The PDK used here is ASAP7 with modified .lib files: the timing, capacitance and power values were changed, while the .lef, .gds and wire RC files are unchanged. All results below are for the modified .lib, and differ from what the original PDK gives.

**src/rtl/cgia_pkg.sv**
```systemverilog
// Shared definitions for the CGIA fetch path: default widths, the
// scheduler state encoding and the fetch command record that the
// scheduler issues and the fetcher consumes.
package cgia_pkg;

    localparam int CGIA_ADDR_W = 23;
    localparam int CGIA_CNT_W  = 8;
    localparam int CGIA_LINE_W = 10;

    // Scheduler states. Code 2'd3 is unused and recovers to IDLE.
    localparam logic [1:0] ST_IDLE  = 2'd0;
    localparam logic [1:0] ST_ISSUE = 2'd1;
    localparam logic [1:0] ST_FETCH = 2'd2;

    // One fetch command: start word address, word count, target line buffer.
    typedef struct packed {
        logic [CGIA_ADDR_W-1:0] adr;
        logic [CGIA_CNT_W-1:0]  count;
        logic                   buf_sel;
    } fetch_cmd_t;

    // Start address of the following line. Wraps modulo 2^CGIA_ADDR_W.
    function automatic logic [CGIA_ADDR_W-1:0] next_line_adr(
        input logic [CGIA_ADDR_W-1:0] adr,
        input logic [CGIA_ADDR_W-1:0] pitch
    );
        return adr + pitch;
    endfunction

endpackage

```
**src/rtl/cgia_line_scheduler.sv**
```systemverilog
// Per-scanline DMA sequencer. A frame-start pulse loads the framebuffer
// base address. Each line-start pulse swaps the ping-pong line buffers
// and commands the fetcher to fill the buffer that is no longer shown.
// A line-start that arrives while a fetch is still outstanding raises a
// sticky underrun flag. The finished line is then shown at the following
// line-start.
module cgia_line_scheduler
    import cgia_pkg::*;
#(
    parameter int ADDR_W = CGIA_ADDR_W,
    parameter int CNT_W  = CGIA_CNT_W,
    parameter int LINE_W = CGIA_LINE_W
) (
    input  logic              clk_i,
    input  logic              reset_i,
    input  logic              enable_i,
    input  logic              vsync_i,
    input  logic              hsync_i,
    input  logic [ADDR_W-1:0] fb_base_i,
    input  logic [ADDR_W-1:0] pitch_i,
    input  logic [CNT_W-1:0]  words_i,
    input  logic [LINE_W-1:0] lines_i,
    output logic              go_o,
    output logic [ADDR_W-1:0] start_adr_o,
    output logic [CNT_W-1:0]  count_o,
    output logic              buf_sel_o,
    input  logic              done_i,
    output logic              disp_buf_o,
    output logic              underrun_o,
    input  logic              clr_underrun_i
);

    logic [1:0]        state_r,    state_s;
    logic [ADDR_W-1:0] line_adr_r, line_adr_s;
    logic [LINE_W-1:0] line_cnt_r, line_cnt_s;
    logic              fill_buf_r, fill_buf_s;
    logic              ready_r,    ready_s;
    logic              vs_pend_r,  vs_pend_s;
    logic              disp_buf_r, disp_buf_s;
    logic              underrun_r, underrun_s;
    logic              go_r,       go_s;
    fetch_cmd_t        cmd_r,      cmd_s;

    logic              vs_ev_s;
    logic              hs_ev_s;
    logic              frame_s;
    logic              issue_s;
    logic              ur_set_s;

    // Qualified sync events; a frame start masks a same-cycle line start.
    always_comb begin
        vs_ev_s  = enable_i & vsync_i;
        hs_ev_s  = enable_i & hsync_i & ~vsync_i;
        ur_set_s = hs_ev_s & (state_r != ST_IDLE);
    end

    // Next-state logic for the sequencer, line datapath and registered outputs.
    always_comb begin
        state_s    = state_r;
        line_adr_s = line_adr_r;
        line_cnt_s = line_cnt_r;
        fill_buf_s = fill_buf_r;
        ready_s    = ready_r;
        vs_pend_s  = vs_pend_r;
        disp_buf_s = disp_buf_r;
        cmd_s      = cmd_r;
        go_s       = 1'b0;
        frame_s    = 1'b0;
        issue_s    = 1'b0;

        case (state_r)
            ST_IDLE: begin
                if (vs_ev_s) begin
                    frame_s = 1'b1;
                end else if (hs_ev_s && ready_r) begin
                    disp_buf_s = fill_buf_r;
                    fill_buf_s = ~fill_buf_r;
                    ready_s    = 1'b0;
                    issue_s    = (line_cnt_r < lines_i);
                end else begin
                    state_s = ST_IDLE;
                end
            end
            ST_ISSUE: begin
                state_s = ST_FETCH;
                if (vs_ev_s) begin
                    vs_pend_s = 1'b1;
                end else begin
                    vs_pend_s = vs_pend_r;
                end
            end
            ST_FETCH: begin
                if (done_i) begin
                    state_s = ST_IDLE;
                    // A frame start seen during the fetch discards this line.
                    if ((enable_i && vs_pend_r) || vs_ev_s) begin
                        frame_s = 1'b1;
                    end else begin
                        line_adr_s = next_line_adr(line_adr_r, pitch_i);
                        line_cnt_s = line_cnt_r + LINE_W'(1);
                        ready_s    = 1'b1;
                    end
                end else if (vs_ev_s) begin
                    vs_pend_s = 1'b1;
                end else begin
                    vs_pend_s = vs_pend_r;
                end
            end
            default: begin
                state_s = ST_IDLE;
            end
        endcase

        if (frame_s) begin
            line_adr_s = fb_base_i;
            line_cnt_s = {LINE_W{1'b0}};
            fill_buf_s = 1'b0;
            ready_s    = 1'b0;
            vs_pend_s  = 1'b0;
            issue_s    = (lines_i != {LINE_W{1'b0}});
        end else begin
            line_adr_s = line_adr_s;
        end

        if (!enable_i) begin
            vs_pend_s = 1'b0;
        end else begin
            vs_pend_s = vs_pend_s;
        end

        if (issue_s) begin
            state_s = ST_ISSUE;
            go_s    = 1'b1;
            cmd_s   = '{adr: line_adr_s, count: words_i, buf_sel: fill_buf_s};
        end else begin
            go_s = 1'b0;
        end

        // A new underrun takes precedence over a same-cycle clear.
        if (ur_set_s) begin
            underrun_s = 1'b1;
        end else if (clr_underrun_i) begin
            underrun_s = 1'b0;
        end else begin
            underrun_s = underrun_r;
        end
    end

    // State and output registers; an async reset abandons any fetch in flight.
    always_ff @(posedge clk_i or negedge reset_i) begin
        if (!reset_i) begin
            state_r    <= ST_IDLE;
            line_adr_r <= {ADDR_W{1'b0}};
            line_cnt_r <= {LINE_W{1'b0}};
            fill_buf_r <= 1'b0;
            ready_r    <= 1'b0;
            vs_pend_r  <= 1'b0;
            disp_buf_r <= 1'b1;
            underrun_r <= 1'b0;
            go_r       <= 1'b0;
            cmd_r      <= '{adr: {ADDR_W{1'b0}}, count: {CNT_W{1'b0}}, buf_sel: 1'b0};
        end else begin
            state_r    <= state_s;
            line_adr_r <= line_adr_s;
            line_cnt_r <= line_cnt_s;
            fill_buf_r <= fill_buf_s;
            ready_r    <= ready_s;
            vs_pend_r  <= vs_pend_s;
            disp_buf_r <= disp_buf_s;
            underrun_r <= underrun_s;
            go_r       <= go_s;
            cmd_r      <= cmd_s;
        end
    end

    assign go_o        = go_r;
    assign start_adr_o = cmd_r.adr;
    assign count_o     = cmd_r.count;
    assign buf_sel_o   = cmd_r.buf_sel;
    assign disp_buf_o  = disp_buf_r;
    assign underrun_o  = underrun_r;

endmodule

```
**config.mk**
```make
export PLATFORM = asap7
export DESIGN_NAME = cgia_line_scheduler
export DESIGN_NICKNAME = d
export VERILOG_FILES = /design/src/rtl/cgia_pkg.sv /design/src/rtl/cgia_line_scheduler.sv
export SDC_FILE = /design/constraint.sdc
export NUM_CORES = 1
export LEC_CHECK = 0
export BUFFER_PORTS_ARGS = -buffer_cell BUFx2_ASAP7_75t_R
export CORE_ASPECT_RATIO = 0.7
export CORE_MARGIN = 0.5
export CORE_UTILIZATION = 60
export CORNER = TC
export DETAILED_ROUTE_END_ITERATION = 8
export GPL_TIMING_DRIVEN = 1
export HOLD_SLACK_MARGIN = 5.0
export PLACE_DENSITY = 0.86
export SYNTH_ARGS = -nofsm -noshare
export SYNTH_HDL_FRONTEND = slang
export SYNTH_SLANG_ARGS = --single-unit
export TC_NLDM_LIB_FILES = /design/modified/asap7sc7p5t_AO_RVT_TT_nldm_211120.lib /design/modified/asap7sc7p5t_INVBUF_RVT_TT_nldm_220122.lib /design/modified/asap7sc7p5t_OA_RVT_TT_nldm_211120.lib /design/modified/asap7sc7p5t_SIMPLE_RVT_TT_nldm_211120.lib /design/modified/asap7sc7p5t_SEQ_RVT_TT_nldm_220123.lib
```
**constraint.sdc**
```tcl
# times in ps, capacitances in fF
create_clock -name clk_i -period 640 [get_ports clk_i]
set_input_delay 32 -clock clk_i [delete_from_list [all_inputs] [get_ports clk_i]]
set_output_delay 32 -clock clk_i [all_outputs]
set_load 2 [all_outputs]
```
**asap7_excerpts/config.mk**
```make
# From asap7/config.mk (excerpt)
# The design's config.mk overrides what is set with ?=.
export DONT_USE_CELLS          = *x1p*_ASAP7* *xp*_ASAP7*
export DONT_USE_CELLS          += SDF* ICG*
export IO_PLACER_H             ?= M4
export IO_PLACER_V             ?= M5
export MIN_ROUTING_LAYER       ?= M2
export MIN_CLK_ROUTING_LAYER   ?= M4
export MAX_ROUTING_LAYER       ?= M7
```
**asap7_excerpts/tech.lef**
```lef
# From asap7/lef/asap7_tech_1x_201209.lef (excerpt)
LAYER M1
  TYPE ROUTING ;
  DIRECTION VERTICAL ;
  PITCH 0.036 ;
  WIDTH 0.018 ;
END M1
LAYER M2
  TYPE ROUTING ;
  DIRECTION HORIZONTAL ;
  WIDTH 0.018 ;
  PITCH 0.045 0.036 ;
END M2
LAYER M3
  TYPE ROUTING ;
  DIRECTION VERTICAL ;
  PITCH 0.036 ;
  WIDTH 0.018 ;
END M3
LAYER M4
  TYPE ROUTING ;
  DIRECTION HORIZONTAL ;
  PITCH 0.048 ;
  WIDTH 0.024 ;
END M4
LAYER M5
  TYPE ROUTING ;
  DIRECTION VERTICAL ;
  PITCH 0.048 ;
  WIDTH 0.024 ;
END M5
LAYER M6
  TYPE ROUTING ;
  DIRECTION HORIZONTAL ;
  PITCH 0.064 ;
  WIDTH 0.032 ;
END M6
LAYER M7
  TYPE ROUTING ;
  DIRECTION VERTICAL ;
  PITCH 0.064 ;
  WIDTH 0.032 ;
  TYPE ROUTING ;
  DIRECTION VERTICAL ;
END M7
# From asap7/lef/asap7sc7p5t_28_R_1x_220121a.lef (excerpt)
SITE asap7sc7p5t
  CLASS CORE ;
  SIZE 0.054 BY 0.270 ;
END asap7sc7p5t
```
**asap7_excerpts/setRC.tcl**
```tcl
# From asap7/setRC.tcl (excerpt)
# kohm/um and fF/um, for estimates until the routed wires are extracted.
set_layer_rc -layer M2 -resistance 4.62311E-02 -capacitance 1.84542E-01
set_layer_rc -layer M3 -resistance 3.63251E-02 -capacitance 1.53955E-01
set_layer_rc -layer M4 -resistance 2.03083E-02 -capacitance 1.89434E-01
set_layer_rc -layer M5 -resistance 1.93005E-02 -capacitance 1.71593E-01
set_layer_rc -layer M6 -resistance 1.18619E-02 -capacitance 1.76146E-01
set_layer_rc -layer M7 -resistance 1.25311E-02 -capacitance 1.47030E-01
set_wire_rc -signal -resistance 3.23151E-02 -capacitance 1.73323E-01
set_wire_rc -clock -resistance 5.13971E-02 -capacitance 1.44549E-01
```
**asap7_excerpts/modified/cells.lib**
```liberty
/* modified .lib (not the original values) */
/* Excerpt of the modified library that the flow read. It holds, for a selection of cell families,
   the type with the most total area after synthesis. It also covers part of the worst setup path
   after synthesis. Delay tables are given for some arcs of that path, cut to the rows and columns
   near its slews and loads. Of an arc's conditions, only those that set its delay on the path are
   kept. Further tables are examples, with their first few index points only. Units and nominal
   conditions, the same in each file, are given once. Other cells, attributes and tables are
   omitted. */
/* /design/modified/asap7sc7p5t_AO_RVT_TT_nldm_211120.lib (modified) */
library (asap7sc7p5t_AO_RVT_TT_nldm_211120) {
  delay_model : table_lookup;
  capacitive_load_unit (1,ff);
  leakage_power_unit : "1pW";
  time_unit : "1ps";
  voltage_unit : "1V";
  nom_voltage : 0.7;
  lu_table_template (delay_template_7x7_x1) {
    variable_1 : input_net_transition;
    variable_2 : total_output_net_capacitance;
  }
  power_lut_template (power_template_7x7_x1) {
    variable_1 : input_transition_time;
    variable_2 : total_output_net_capacitance;
  }
  cell (AO21x1_ASAP7_75t_R) {
    area : 0.08748;
    leakage_power () {
      value : 137.106;
    }
    pin (Y) {
      direction : output;
      function : "(A1 * A2) + (B)";
      internal_power () {
        related_pin : "B";
        when : "(!A1 * !A2)";
        rise_power (power_template_7x7_x1) {
          index_1 ("5, 10, 20");
          index_2 ("0.72, 1.44");
          values ( \
            "0.124319, 0.129305", \
            "0.119202, 0.123907", \
            "0.114188, 0.118153" \
          );
        }
      }
    }
    pin (A1) {
      direction : input;
      capacitance : 0.561585;
    }
    pin (A2) {
      direction : input;
      capacitance : 0.57572;
    }
    pin (B) {
      direction : input;
      capacitance : 0.576444;
    }
  }
  cell (AO32x1_ASAP7_75t_R) {
    area : 0.11664;
    pin (Y) {
      direction : output;
      function : "(A1 * A2 * A3) + (B1 * B2)";
      timing () {
        related_pin : "B1";
        timing_sense : positive_unate;
        timing_type : combinational;
        when : "(A1 * A2 * !A3 * B2)";
        cell_rise (delay_template_7x7_x1) {
          index_1 ("5, 10");
          index_2 ("0.72, 1.44");
          values ( \
            "19.1645, 22.49", \
            "20.4939, 23.818" \
          );
        }
      }
    }
    pin (A1) {
      direction : input;
      capacitance : 0.507423;
    }
    pin (A2) {
      direction : input;
      capacitance : 0.421041;
    }
    pin (A3) {
      direction : input;
      capacitance : 0.46998;
    }
    pin (B1) {
      direction : input;
      capacitance : 0.447482;
    }
    pin (B2) {
      direction : input;
      capacitance : 0.405144;
    }
  }
}
/* /design/modified/asap7sc7p5t_INVBUF_RVT_TT_nldm_220122.lib (modified) */
library (asap7sc7p5t_INVBUF_RVT_TT_nldm_211120) {
  lu_table_template (delay_template_7x7_x1) {
    variable_1 : input_net_transition;
    variable_2 : total_output_net_capacitance;
  }
  cell (BUFx2_ASAP7_75t_R) {
    area : 0.0729;
    leakage_power () {
      value : 107.777;
    }
    pin (Y) {
      direction : output;
      function : "A";
      timing () {
        related_pin : "A";
        timing_sense : positive_unate;
        timing_type : combinational;
        cell_rise (delay_template_7x7_x1) {
          index_1 ("10, 20");
          index_2 ("1.44, 2.88, 5.76");
          values ( \
            "18.5594, 21.7788, 27.8133", \
            "21.7635, 25.0047, 30.9044" \
          );
        }
      }
    }
    pin (A) {
      direction : input;
      capacitance : 0.539622;
    }
  }
  cell (INVx1_ASAP7_75t_R) {
    area : 0.04374;
    leakage_power () {
      value : 39.3923;
    }
    pin (Y) {
      direction : output;
      function : "!A";
      timing () {
        related_pin : "A";
        timing_sense : negative_unate;
        timing_type : combinational;
        cell_fall (delay_template_7x7_x1) {
          index_1 ("5, 10, 20, 40");
          index_2 ("1.44, 2.88, 5.76");
          values ( \
            "5.62547, 8.76233, 15.0239", \
            "6.80693, 9.94066, 16.18", \
            "8.96078, 12.3291, 18.557", \
            "11.9411, 16.4707, 23.4828" \
          );
        }
      }
    }
    pin (A) {
      direction : input;
      capacitance : 0.607529;
    }
  }
}
/* /design/modified/asap7sc7p5t_OA_RVT_TT_nldm_211120.lib (modified) */
library (asap7sc7p5t_OA_RVT_TT_nldm_211120) {
  lu_table_template (delay_template_7x7_x1) {
    variable_1 : input_net_transition;
    variable_2 : total_output_net_capacitance;
  }
  cell (OA211x2_ASAP7_75t_R) {
    area : 0.11664;
    pin (Y) {
      direction : output;
      function : "(A1 * B * C) + (A2 * B * C)";
      timing () {
        related_pin : "C";
        timing_sense : positive_unate;
        timing_type : combinational;
        when : "(A1 * A2 * B)";
        cell_fall (delay_template_7x7_x1) {
          index_1 ("5, 10, 20");
          index_2 ("1.44, 2.88");
          values ( \
            "31.0849, 34.491", \
            "32.4642, 35.8902", \
            "35.3674, 38.7896" \
          );
        }
      }
    }
    pin (A1) {
      direction : input;
      capacitance : 0.629639;
    }
    pin (A2) {
      direction : input;
      capacitance : 0.666811;
    }
    pin (B) {
      direction : input;
      capacitance : 0.508017;
    }
    pin (C) {
      direction : input;
      capacitance : 0.521746;
    }
  }
  cell (OA21x2_ASAP7_75t_R) {
    area : 0.10206;
    leakage_power () {
      value : 140.479;
    }
    pin (Y) {
      direction : output;
      function : "(A1 * B) + (A2 * B)";
    }
    pin (A1) {
      direction : input;
      capacitance : 0.715542;
    }
    pin (A2) {
      direction : input;
      capacitance : 0.754509;
    }
    pin (B) {
      direction : input;
      capacitance : 0.738724;
    }
  }
}
/* /design/modified/asap7sc7p5t_SIMPLE_RVT_TT_nldm_211120.lib (modified) */
library (asap7sc7p5t_SIMPLE_RVT_TT_nldm_211120) {
  lu_table_template (delay_template_7x7_x1) {
    variable_1 : input_net_transition;
    variable_2 : total_output_net_capacitance;
  }
  power_lut_template (power_template_7x7_x1) {
    variable_1 : input_transition_time;
    variable_2 : total_output_net_capacitance;
  }
  cell (AND2x2_ASAP7_75t_R) {
    area : 0.08748;
    leakage_power () {
      value : 248.645;
    }
    pin (Y) {
      direction : output;
      function : "(A * B)";
      timing () {
        related_pin : "B";
        timing_sense : positive_unate;
        timing_type : combinational;
        cell_fall (delay_template_7x7_x1) {
          index_1 ("5, 10, 20");
          index_2 ("1.44, 2.88, 5.76");
          values ( \
            "17.487, 20.3339, 25.208", \
            "19.0421, 21.9047, 26.7761", \
            "22.4227, 25.2668, 30.1516" \
          );
        }
      }
    }
    pin (A) {
      direction : input;
      capacitance : 0.734656;
    }
    pin (B) {
      direction : input;
      capacitance : 0.800009;
    }
  }
  cell (MAJx2_ASAP7_75t_R) {
    area : 0.13122;
    leakage_power () {
      value : 182.876;
    }
    pin (Y) {
      direction : output;
      function : "(A * B) + (A * C) + (B * C)";
      timing () {
        related_pin : "C";
        timing_sense : positive_unate;
        timing_type : combinational;
        when : "(!A * B)";
        cell_fall (delay_template_7x7_x1) {
          index_1 ("20, 40");
          index_2 ("1.44, 2.88");
          values ( \
            "32.5543, 36.2176", \
            "37.9265, 41.5781" \
          );
        }
      }
    }
    pin (A) {
      direction : input;
      capacitance : 0.681285;
    }
    pin (B) {
      direction : input;
      capacitance : 1.28559;
    }
    pin (C) {
      direction : input;
      capacitance : 1.09327;
    }
  }
  cell (NAND2x1_ASAP7_75t_R) {
    area : 0.08748;
    leakage_power () {
      value : 87.5861;
    }
    pin (Y) {
      direction : output;
      function : "(!A) + (!B)";
      timing () {
        related_pin : "A";
        timing_sense : negative_unate;
        timing_type : combinational;
        cell_fall (delay_template_7x7_x1) {
          index_1 ("10, 20, 40, 80");
          index_2 ("1.44, 2.88");
          values ( \
            "11.8158, 16.3166", \
            "14.1922, 18.9947", \
            "17.6138, 23.2277", \
            "22.1539, 29.3384" \
          );
        }
      }
    }
    pin (A) {
      direction : input;
      capacitance : 1.00008;
    }
    pin (B) {
      direction : input;
      capacitance : 1.00023;
    }
  }
  cell (NOR2x1_ASAP7_75t_R) {
    area : 0.08748;
    leakage_power () {
      value : 63.1884;
    }
    pin (Y) {
      direction : output;
      function : "(!A * !B)";
      timing () {
        related_pin : "A";
        timing_sense : negative_unate;
        timing_type : combinational;
        cell_rise (delay_template_7x7_x1) {
          index_1 ("10, 20, 40");
          index_2 ("0.72, 1.44");
          values ( \
            "9.71036, 12.2565", \
            "11.8598, 14.693", \
            "14.7261, 18.1389" \
          );
        }
      }
    }
    pin (A) {
      direction : input;
      capacitance : 1.45197;
    }
    pin (B) {
      direction : input;
      capacitance : 1.47491;
    }
  }
  cell (OR3x1_ASAP7_75t_R) {
    area : 0.08748;
    leakage_power () {
      value : 147.192;
    }
    pin (Y) {
      direction : output;
      function : "(A) + (B) + (C)";
      timing () {
        related_pin : "A";
        timing_sense : positive_unate;
        timing_type : combinational;
        cell_rise (delay_template_7x7_x1) {
          index_1 ("5, 10, 20");
          index_2 ("0.72, 1.44");
          values ( \
            "9.0472, 11.1282", \
            "10.1867, 12.2637", \
            "12.1417, 14.2238" \
          );
        }
      }
    }
    pin (A) {
      direction : input;
      capacitance : 0.632915;
    }
    pin (B) {
      direction : input;
      capacitance : 0.591776;
    }
    pin (C) {
      direction : input;
      capacitance : 0.592082;
    }
  }
  cell (TIEHIx1_ASAP7_75t_R) {
    area : 0.04374;
    leakage_power () {
      value : 0.955748;
    }
    pin (H) {
      direction : output;
      function : "1";
    }
  }
  cell (XNOR2x2_ASAP7_75t_R) {
    area : 0.16038;
    leakage_power () {
      value : 279.114;
    }
    pin (Y) {
      direction : output;
      function : "(A * B) + (!A * !B)";
      timing () {
        related_pin : "A";
        timing_sense : positive_unate;
        timing_type : combinational;
        when : "B";
        cell_rise (delay_template_7x7_x1) {
          index_1 ("5, 10, 20");
          index_2 ("1.44, 2.88");
          values ( \
            "17.4284, 20.3697", \
            "18.3473, 21.2882", \
            "20.1366, 23.0677" \
          );
        }
      }
      internal_power () {
        related_pin : "B";
        when : "!A";
        rise_power (power_template_7x7_x1) {
          index_1 ("5, 10");
          index_2 ("1.44, 2.88");
          values ( \
            "0.700258, 0.711466", \
            "0.694597, 0.70534" \
          );
        }
      }
    }
    pin (A) {
      direction : input;
      capacitance : 1.45898;
    }
    pin (B) {
      direction : input;
      capacitance : 1.41052;
    }
  }
}
/* /design/modified/asap7sc7p5t_SEQ_RVT_TT_nldm_220123.lib (modified) */
library (asap7sc7p5t_SEQ_RVT_TT_nldm_220123) {
  lu_table_template (delay_template_7x7) {
    variable_1 : input_net_transition;
    variable_2 : total_output_net_capacitance;
  }
  power_lut_template (passive_power_template_7x1) {
    variable_1 : input_transition_time;
  }
  cell (DFFASRHQNx1_ASAP7_75t_R) {
    area : 0.37908;
    leakage_power () {
      value : 285.669;
    }
    pin (QN) {
      direction : output;
      function : "IQN";
      timing () {
        related_pin : "CLK";
        timing_sense : non_unate;
        timing_type : rising_edge;
        cell_rise (delay_template_7x7) {
          index_1 ("5, 10, 20");
          index_2 ("0.72, 1.44");
          values ( \
            "33.3359, 36.7072", \
            "34.457, 37.8271", \
            "36.638, 40.0194" \
          );
        }
      }
    }
    pin (CLK) {
      direction : input;
      capacitance : 0.68972;
      internal_power () {
        when : "(!D * !RESETN * !SETN * !QN)";
        rise_power (passive_power_template_7x1) {
          index_1 ("5, 10");
          values ( \
            "0.472615, 0.467471" \
          );
        }
      }
    }
    pin (D) {
      direction : input;
      capacitance : 0.836902;
    }
    pin (RESETN) {
      direction : input;
      capacitance : 1.10229;
    }
    pin (SETN) {
      direction : input;
      capacitance : 1.60838;
    }
    ff (IQN,IQNN) {
      clear : "!SETN";
      clocked_on : "CLK";
      next_state : "!D";
      preset : "!RESETN";
    }
  }
}
```
Results with the modified .lib:
# The excerpt's cells in the synthesized netlist
[synth_cells_by_type]
columns = ["lib_cell", "count", "area_um2"]
rows = [
  ["DFFASRHQNx1", 73, 27.673],
  ["XNOR2x2", 34, 5.453],
  ["AO21x1", 61, 5.336],
  ["AND2x2", 42, 3.674],
  ["MAJx2", 28, 3.674],
  ["INVx1", 78, 3.412],
  ["OA21x2", 32, 3.266],
  ["OR3x1", 34, 2.974],
  ["BUFx2", 33, 2.406],
  ["NAND2x1", 23, 2.012],
  ["NOR2x1", 20, 1.750],
  ["OA211x2", 12, 1.400],
  ["AO32x1", 6, 0.700],
  ["TIEHIx1", 1, 0.044],
  ["types not in the excerpt (21)", 106, 13.166],
  ["total", 583, 76.939],
]

# Worst setup path after synthesis, arc by arc
# Ideal clock, no wire load.
[synth_launch]
path_kind = "register to register"
launch_clk_at_ps = 0.0
[synth_arcs]
columns = ["lib_cell", "arc", "edges", "in_slew_ps", "fanout", "load_fF", "cell_delay_ps", "t_out_ps"]
rows = [
  ["DFFASRHQNx1", "CLK->QN", "rise->rise", 0.0, 2, 1.19, 34.4, 34.4],
  ["INVx1", "A->Y", "rise->fall", 15.5, 3, 1.89, 9.0, 43.4],
  ["AND2x2", "B->Y", "fall->fall", 10.8, 1, 1.70, 19.8, 63.2],
  ["FAx1", "CI->CON", "fall->rise", 10.0, 3, 3.66, 44.8, 108.0],
  ["NOR2x1", "A->Y", "rise->fall", 84.3, 1, 1.09, 24.2, 132.2],
  ["MAJx2", "C->Y", "fall->fall", 24.8, 2, 2.70, 37.0, 169.3],
  ["OAI21x1", "A2->Y", "fall->rise", 17.0, 2, 1.90, 15.3, 184.6],
  ["NAND2x1", "A->Y", "rise->fall", 21.3, 2, 1.70, 15.3, 199.9],
  ["AO21x1", "A2->Y", "fall->fall", 16.5, 2, 1.83, 22.4, 222.3],
  ["AO21x1", "A2->Y", "fall->fall", 14.3, 3, 2.21, 23.0, 245.3],
  ["OA211x2", "C->Y", "fall->fall", 16.3, 1, 1.45, 34.3, 279.6],
  ["NOR2x1", "A->Y", "fall->rise", 13.1, 1, 0.45, 9.4, 289.0],
  ["AO32x1", "B1->Y", "rise->rise", 9.7, 1, 0.54, 19.6, 308.6],
  ["BUFx2", "A->Y", "rise->rise", 10.4, 2, 1.59, 19.0, 327.6],
  ["OA21x2", "A2->Y", "rise->rise", 11.1, 1, 0.84, 17.4, 345.0],
]
[synth_path_end]
t_arrival_ps = 345.0
required_ps = 627.8
path_slack_ps = 282.8

Results with the modified .lib:
==> results.md <==
- The flow ran to the end, and the final reports show no timing, DRC or antenna violations.
- The required time at the endpoint of the critical path is ~690 ps.
- The leftover overflow at the end of global routing is 0.
- The fraction of registers with async set/reset is 100.0%.
- The average detailed-routed wire length per instance is approximately 2.0 um.
- The worst register-to-register path has a depth of 9.
- On the final layout, the worst clock skew is a little under 5 ps.
- The routed length on M4 is 289 um.
- The non-filler instance count after layout is 859.
- The share of layout cells above drive strength 1 is 43.49%.
- The H-tree was split into 3 levels.
- After detailed placement, the design holds a cell count of 791.
- The cell sitting at the root of the clock tree is a BUFx4_ASAP7_75t_R.
- The number of buffers created by CTS is 9.
- The wire-length estimate of the detail-placed layout is ~1200 um.
- The number of global-route vias before repair came to 5,841.
- The number of placement rows is 34.
- The number of clock sinks is 73.
- Of the synthesized area, sequential elements account for about 36%.
- The clock transition at the registers of the reported paths is between 20 and 30 ps.
- The final setup violation count is 0.
- The accumulated negative setup slack is 0 ps.
- The total of flip-flops plus latches after synthesis is 73.
- For this run, the number of Yosys warnings is 1.
- The initial utilization of the core area, before any placement, comes to 62.33%.
- The max-slew violation count is 0.
- The number of nets in the final layout is around 860.
- The full die area is 152.2 sq um.
- For this run, design rule violations remaining after detail routing come to 0.
- In the synthesized netlist the dominant register cell turns out to be DFFASRHQNx1_ASAP7_75t_R.
- The first-iteration detailed-routing DRC count is approximately 210.
- The peak supply drop is 3.895 mV.
- The power density normalized to cell area is 13,780 nW/um^2.
- The number of vias per cell after detailed routing is between 7 and 8.
- The total routed wire length on the M2 layer is 570 um.
- The clock tree from TritonCTS is built.
- In this run the vertical extent of the chip is 10.47 um.
- The maximum frequency from static timing analysis is 2068 MHz.
- Cells fill between 70% and 80% of the core in the end.
- The number of hold-slack violations in the final timing report came to 0.
- The overall global routing resource usage is 13.79%.
- The launching element type of the critical path is a flip-flop.
- The netlist uses 35 different library cells.
- Entering global routing, the biggest net connects 47 pins.
- The core region is roughly 120 sq um.
- The min-delay analysis places its worst path in the category primary input to async pin.
- The first-pass iteration count of the detailed router is 6.
- The source-to-sink clock delay at the later pin of the worst-skew pair is between 60 and 70 ps.
- The number of maximum-capacitance constraint violations is 0.
- The routed design has 1721 um of wire.
- In this run the count of I/O pins placed on the die edge is 106.
- Of all nets on the critical path, the largest fanout is 38.
- Input and output buffers added on the ports amount to roughly 110.
- The number of inserted diodes is 0.
- Each instance of the synthesized netlist takes up on average 0.1320 sq um.
- No sink is reached through more buffers than the 2 on the longest clock path.
- STA classifies the critical path endpoint as a flip-flop.
- Compared with the post-synthesis result, the final layout area differs by 19.86%.
- The routed layout has 6,282 vias.
- Setup repair after global routing left no endpoint under its margin.
- The slew at the pin closest to its max-slew limit is 221.7 ps.
- At the worst endpoint, the arrival time is 536 ps.
- The max-slew headroom at the worst pin is a little under a third.
- The buffer count from post-CTS setup fixing is 0.
- The die width is roughly 15 um.
- The overall power consumption is ~1.3 mW.
- The portion of the clock cycle consumed by the worst path in the final layout is 75.56%.
- The count of antenna-violating nets left after detailed routing is 0.
- The commonest non-fill, non-tap cell in the layout is BUFx2_ASAP7_75t_R.
- After detailed routing, the M3 layer carries 817 um of wire.
- The synthesized cell area is 76.94 sq um.
- Counting I/O delays and the setup requirement, the final critical path takes roughly 480 ps.
- The global-route wire length before repair is 2732 um.
- In the synthesized netlist, the number of instances is 583.
- The final estimated routing congestion in global placement is 0.6326.
- The leakage dissipation is 65.29 nW.
- In the layout the commonest cells are BUFx2_ASAP7_75t_R, INVx1_ASAP7_75t_R, DFFASRHQNx1_ASAP7_75t_R, TIEHIx1_ASAP7_75t_R, AO21x1_ASAP7_75t_R.
- The worst setup path is of the flip-flop to flip-flop kind.
## cells in the mapped netlist (3+ instances only)
master | instances | area (sq um)
BUFx6f_ASAP7_75t_R | 3 | 0.4374
BUFx2_ASAP7_75t_R | 33 | 2.406
INVx1_ASAP7_75t_R | 78 | 3.412
DFFASRHQNx1_ASAP7_75t_R | 73 | 27.67
OR2x2_ASAP7_75t_R | 8 | 0.6998
NAND2x1_ASAP7_75t_R | 23 | 2.012
NOR2x1_ASAP7_75t_R | 20 | 1.750
AO221x1_ASAP7_75t_R | 13 | 1.895
OR4x1_ASAP7_75t_R | 4 | 0.4082
OR3x1_ASAP7_75t_R | 34 | 2.974
BUFx3_ASAP7_75t_R | 3 | 0.2624
AND2x2_ASAP7_75t_R | 42 | 3.674
OAI21x1_ASAP7_75t_R | 16 | 1.866
XNOR2x2_ASAP7_75t_R | 34 | 5.453
AND3x1_ASAP7_75t_R | 19 | 1.662
AOI221x1_ASAP7_75t_R | 5 | 1.021
AOI21x1_ASAP7_75t_R | 12 | 1.400
OA211x2_ASAP7_75t_R | 12 | 1.400
OA21x2_ASAP7_75t_R | 32 | 3.266
AO32x1_ASAP7_75t_R | 6 | 0.6998
AO22x1_ASAP7_75t_R | 5 | 0.6561
XOR2x2_ASAP7_75t_R | 6 | 0.9623
AO21x1_ASAP7_75t_R | 61 | 5.336
OA22x2_ASAP7_75t_R | 3 | 0.4374
MAJx2_ASAP7_75t_R | 28 | 3.674
## sequential cells by signal, indices dropped and copies added (netlist names)
signal       cells
underrun_o       1
go_o             1
start_adr_o     23
vs_pend_r        1
ready_r          1
state_r          2
fill_buf_r       1
disp_buf_o       1
buf_sel_o        1
line_adr_r      23
line_cnt_r      10
count_o          8
## final cells by class
class	count	area (sq um)
multi-input cells	391	42.63
fillers	608	31.22
flip-flops and latches	73	27.67
repair buffers	159	11.63
inverters	79	3.485
tie cells	73	3.193
well taps	68	1.983
clock buffers	10	1.035
clock inverters	6	0.5832
## report_power, final
| group | internal (mW) | leakage (nW) | switching, mW |
|---|---|---|---|
| combinational | 0.423 | 51.4 | 0.298 |
| sequential | 0.378 | 12.4 | 0.0586 |
| clock | 0.0470 | 1.52 | 0.0661 |
## worst max-delay path, stage by stage, from the launching register on
cell and delay, ps:
DFFASRHQNx1_ASAP7_75t_R 58, INVx1_ASAP7_75t_R 19, OR3x1_ASAP7_75t_R 23, AND3x1_ASAP7_75t_R 73, AND2x2_ASAP7_75t_R 36, AO32x1_ASAP7_75t_R 71
NOR2x2_ASAP7_75t_R 91, INVx3_ASAP7_75t_R 36, AND2x2_ASAP7_75t_R 26, AO221x1_ASAP7_75t_R 22
## worst paths after layout
path                                          endpoint              startpoint  slack (ps)
setup / recovery           start_adr_o[13]$_DFFE_PN0P_  state_r[0]$_DFFE_PN0P_         156
setup reg to reg           start_adr_o[13]$_DFFE_PN0P_  state_r[0]$_DFFE_PN0P_         156
max in group asynchronous     line_adr_r[14]$_DFF_PN0_                 reset_i         489
hold reg to reg                 underrun_o$_DFFE_PN0P_  underrun_o$_DFFE_PN0P_          40
hold / removal                line_adr_r[10]$_DFF_PN0_                 reset_i           4
min in group clk_i             line_adr_r[3]$_DFF_PN0_            fb_base_i[3]           8
## layer usage
| layer | GRT usage [%] | part of all wire (%) | up-vias |
|---|---|---|---|
| M1 | - | - | 2297 |
| M2 | 34.38 | 33 | 3262 |
| M3 | 26.78 | 47 | 645 |
| M4 | 4.299 | 17 | 78 |
| M5 | 2.207 | 2.5 | 0 |
| M6 | 0 | 0 | 0 |
| M7 | 0 | 0 | - |
## repair_timing
| action | 4_1_cts | 5_1_grt |
|---|---|---|
| hold buffers | 42 | 10 |
| hold endpoints to repair | 32 | 10 |
| gates resized for setup | 0 | 0 |
## per-stage QoR
step / hold slack, ps / area, sq um / setup WS [ps]
2_1_floorplan: 14.67 / 80.09 / 282.8
4_1_cts: 5.356 / 91.49 / 165.7
6_report: 3.955 / 92.22 / 156.4
3_5_place_dp: 41.08 / 86.81 / 171.0
3_3_place_gp: 39.75 / 86.81 / 184.6
5_1_grt: 5.160 / 92.22 / 142.1
## kinds of logic (layout without fill, tap and decap cells)
family,after synthesis,count (layout),share of synthesized area (%)
AOI/OAI and AO/OA,169,169,24.37
xor gates and xnor gates,40,40,8.338
adders and majority gates,29,29,5.041
buffers and inverters,118,254,8.565
DFF,73,73,35.97
other,1,73,0.05685
and+or+nand+nor,153,153,17.66
(Power assumes the default switching activity.)
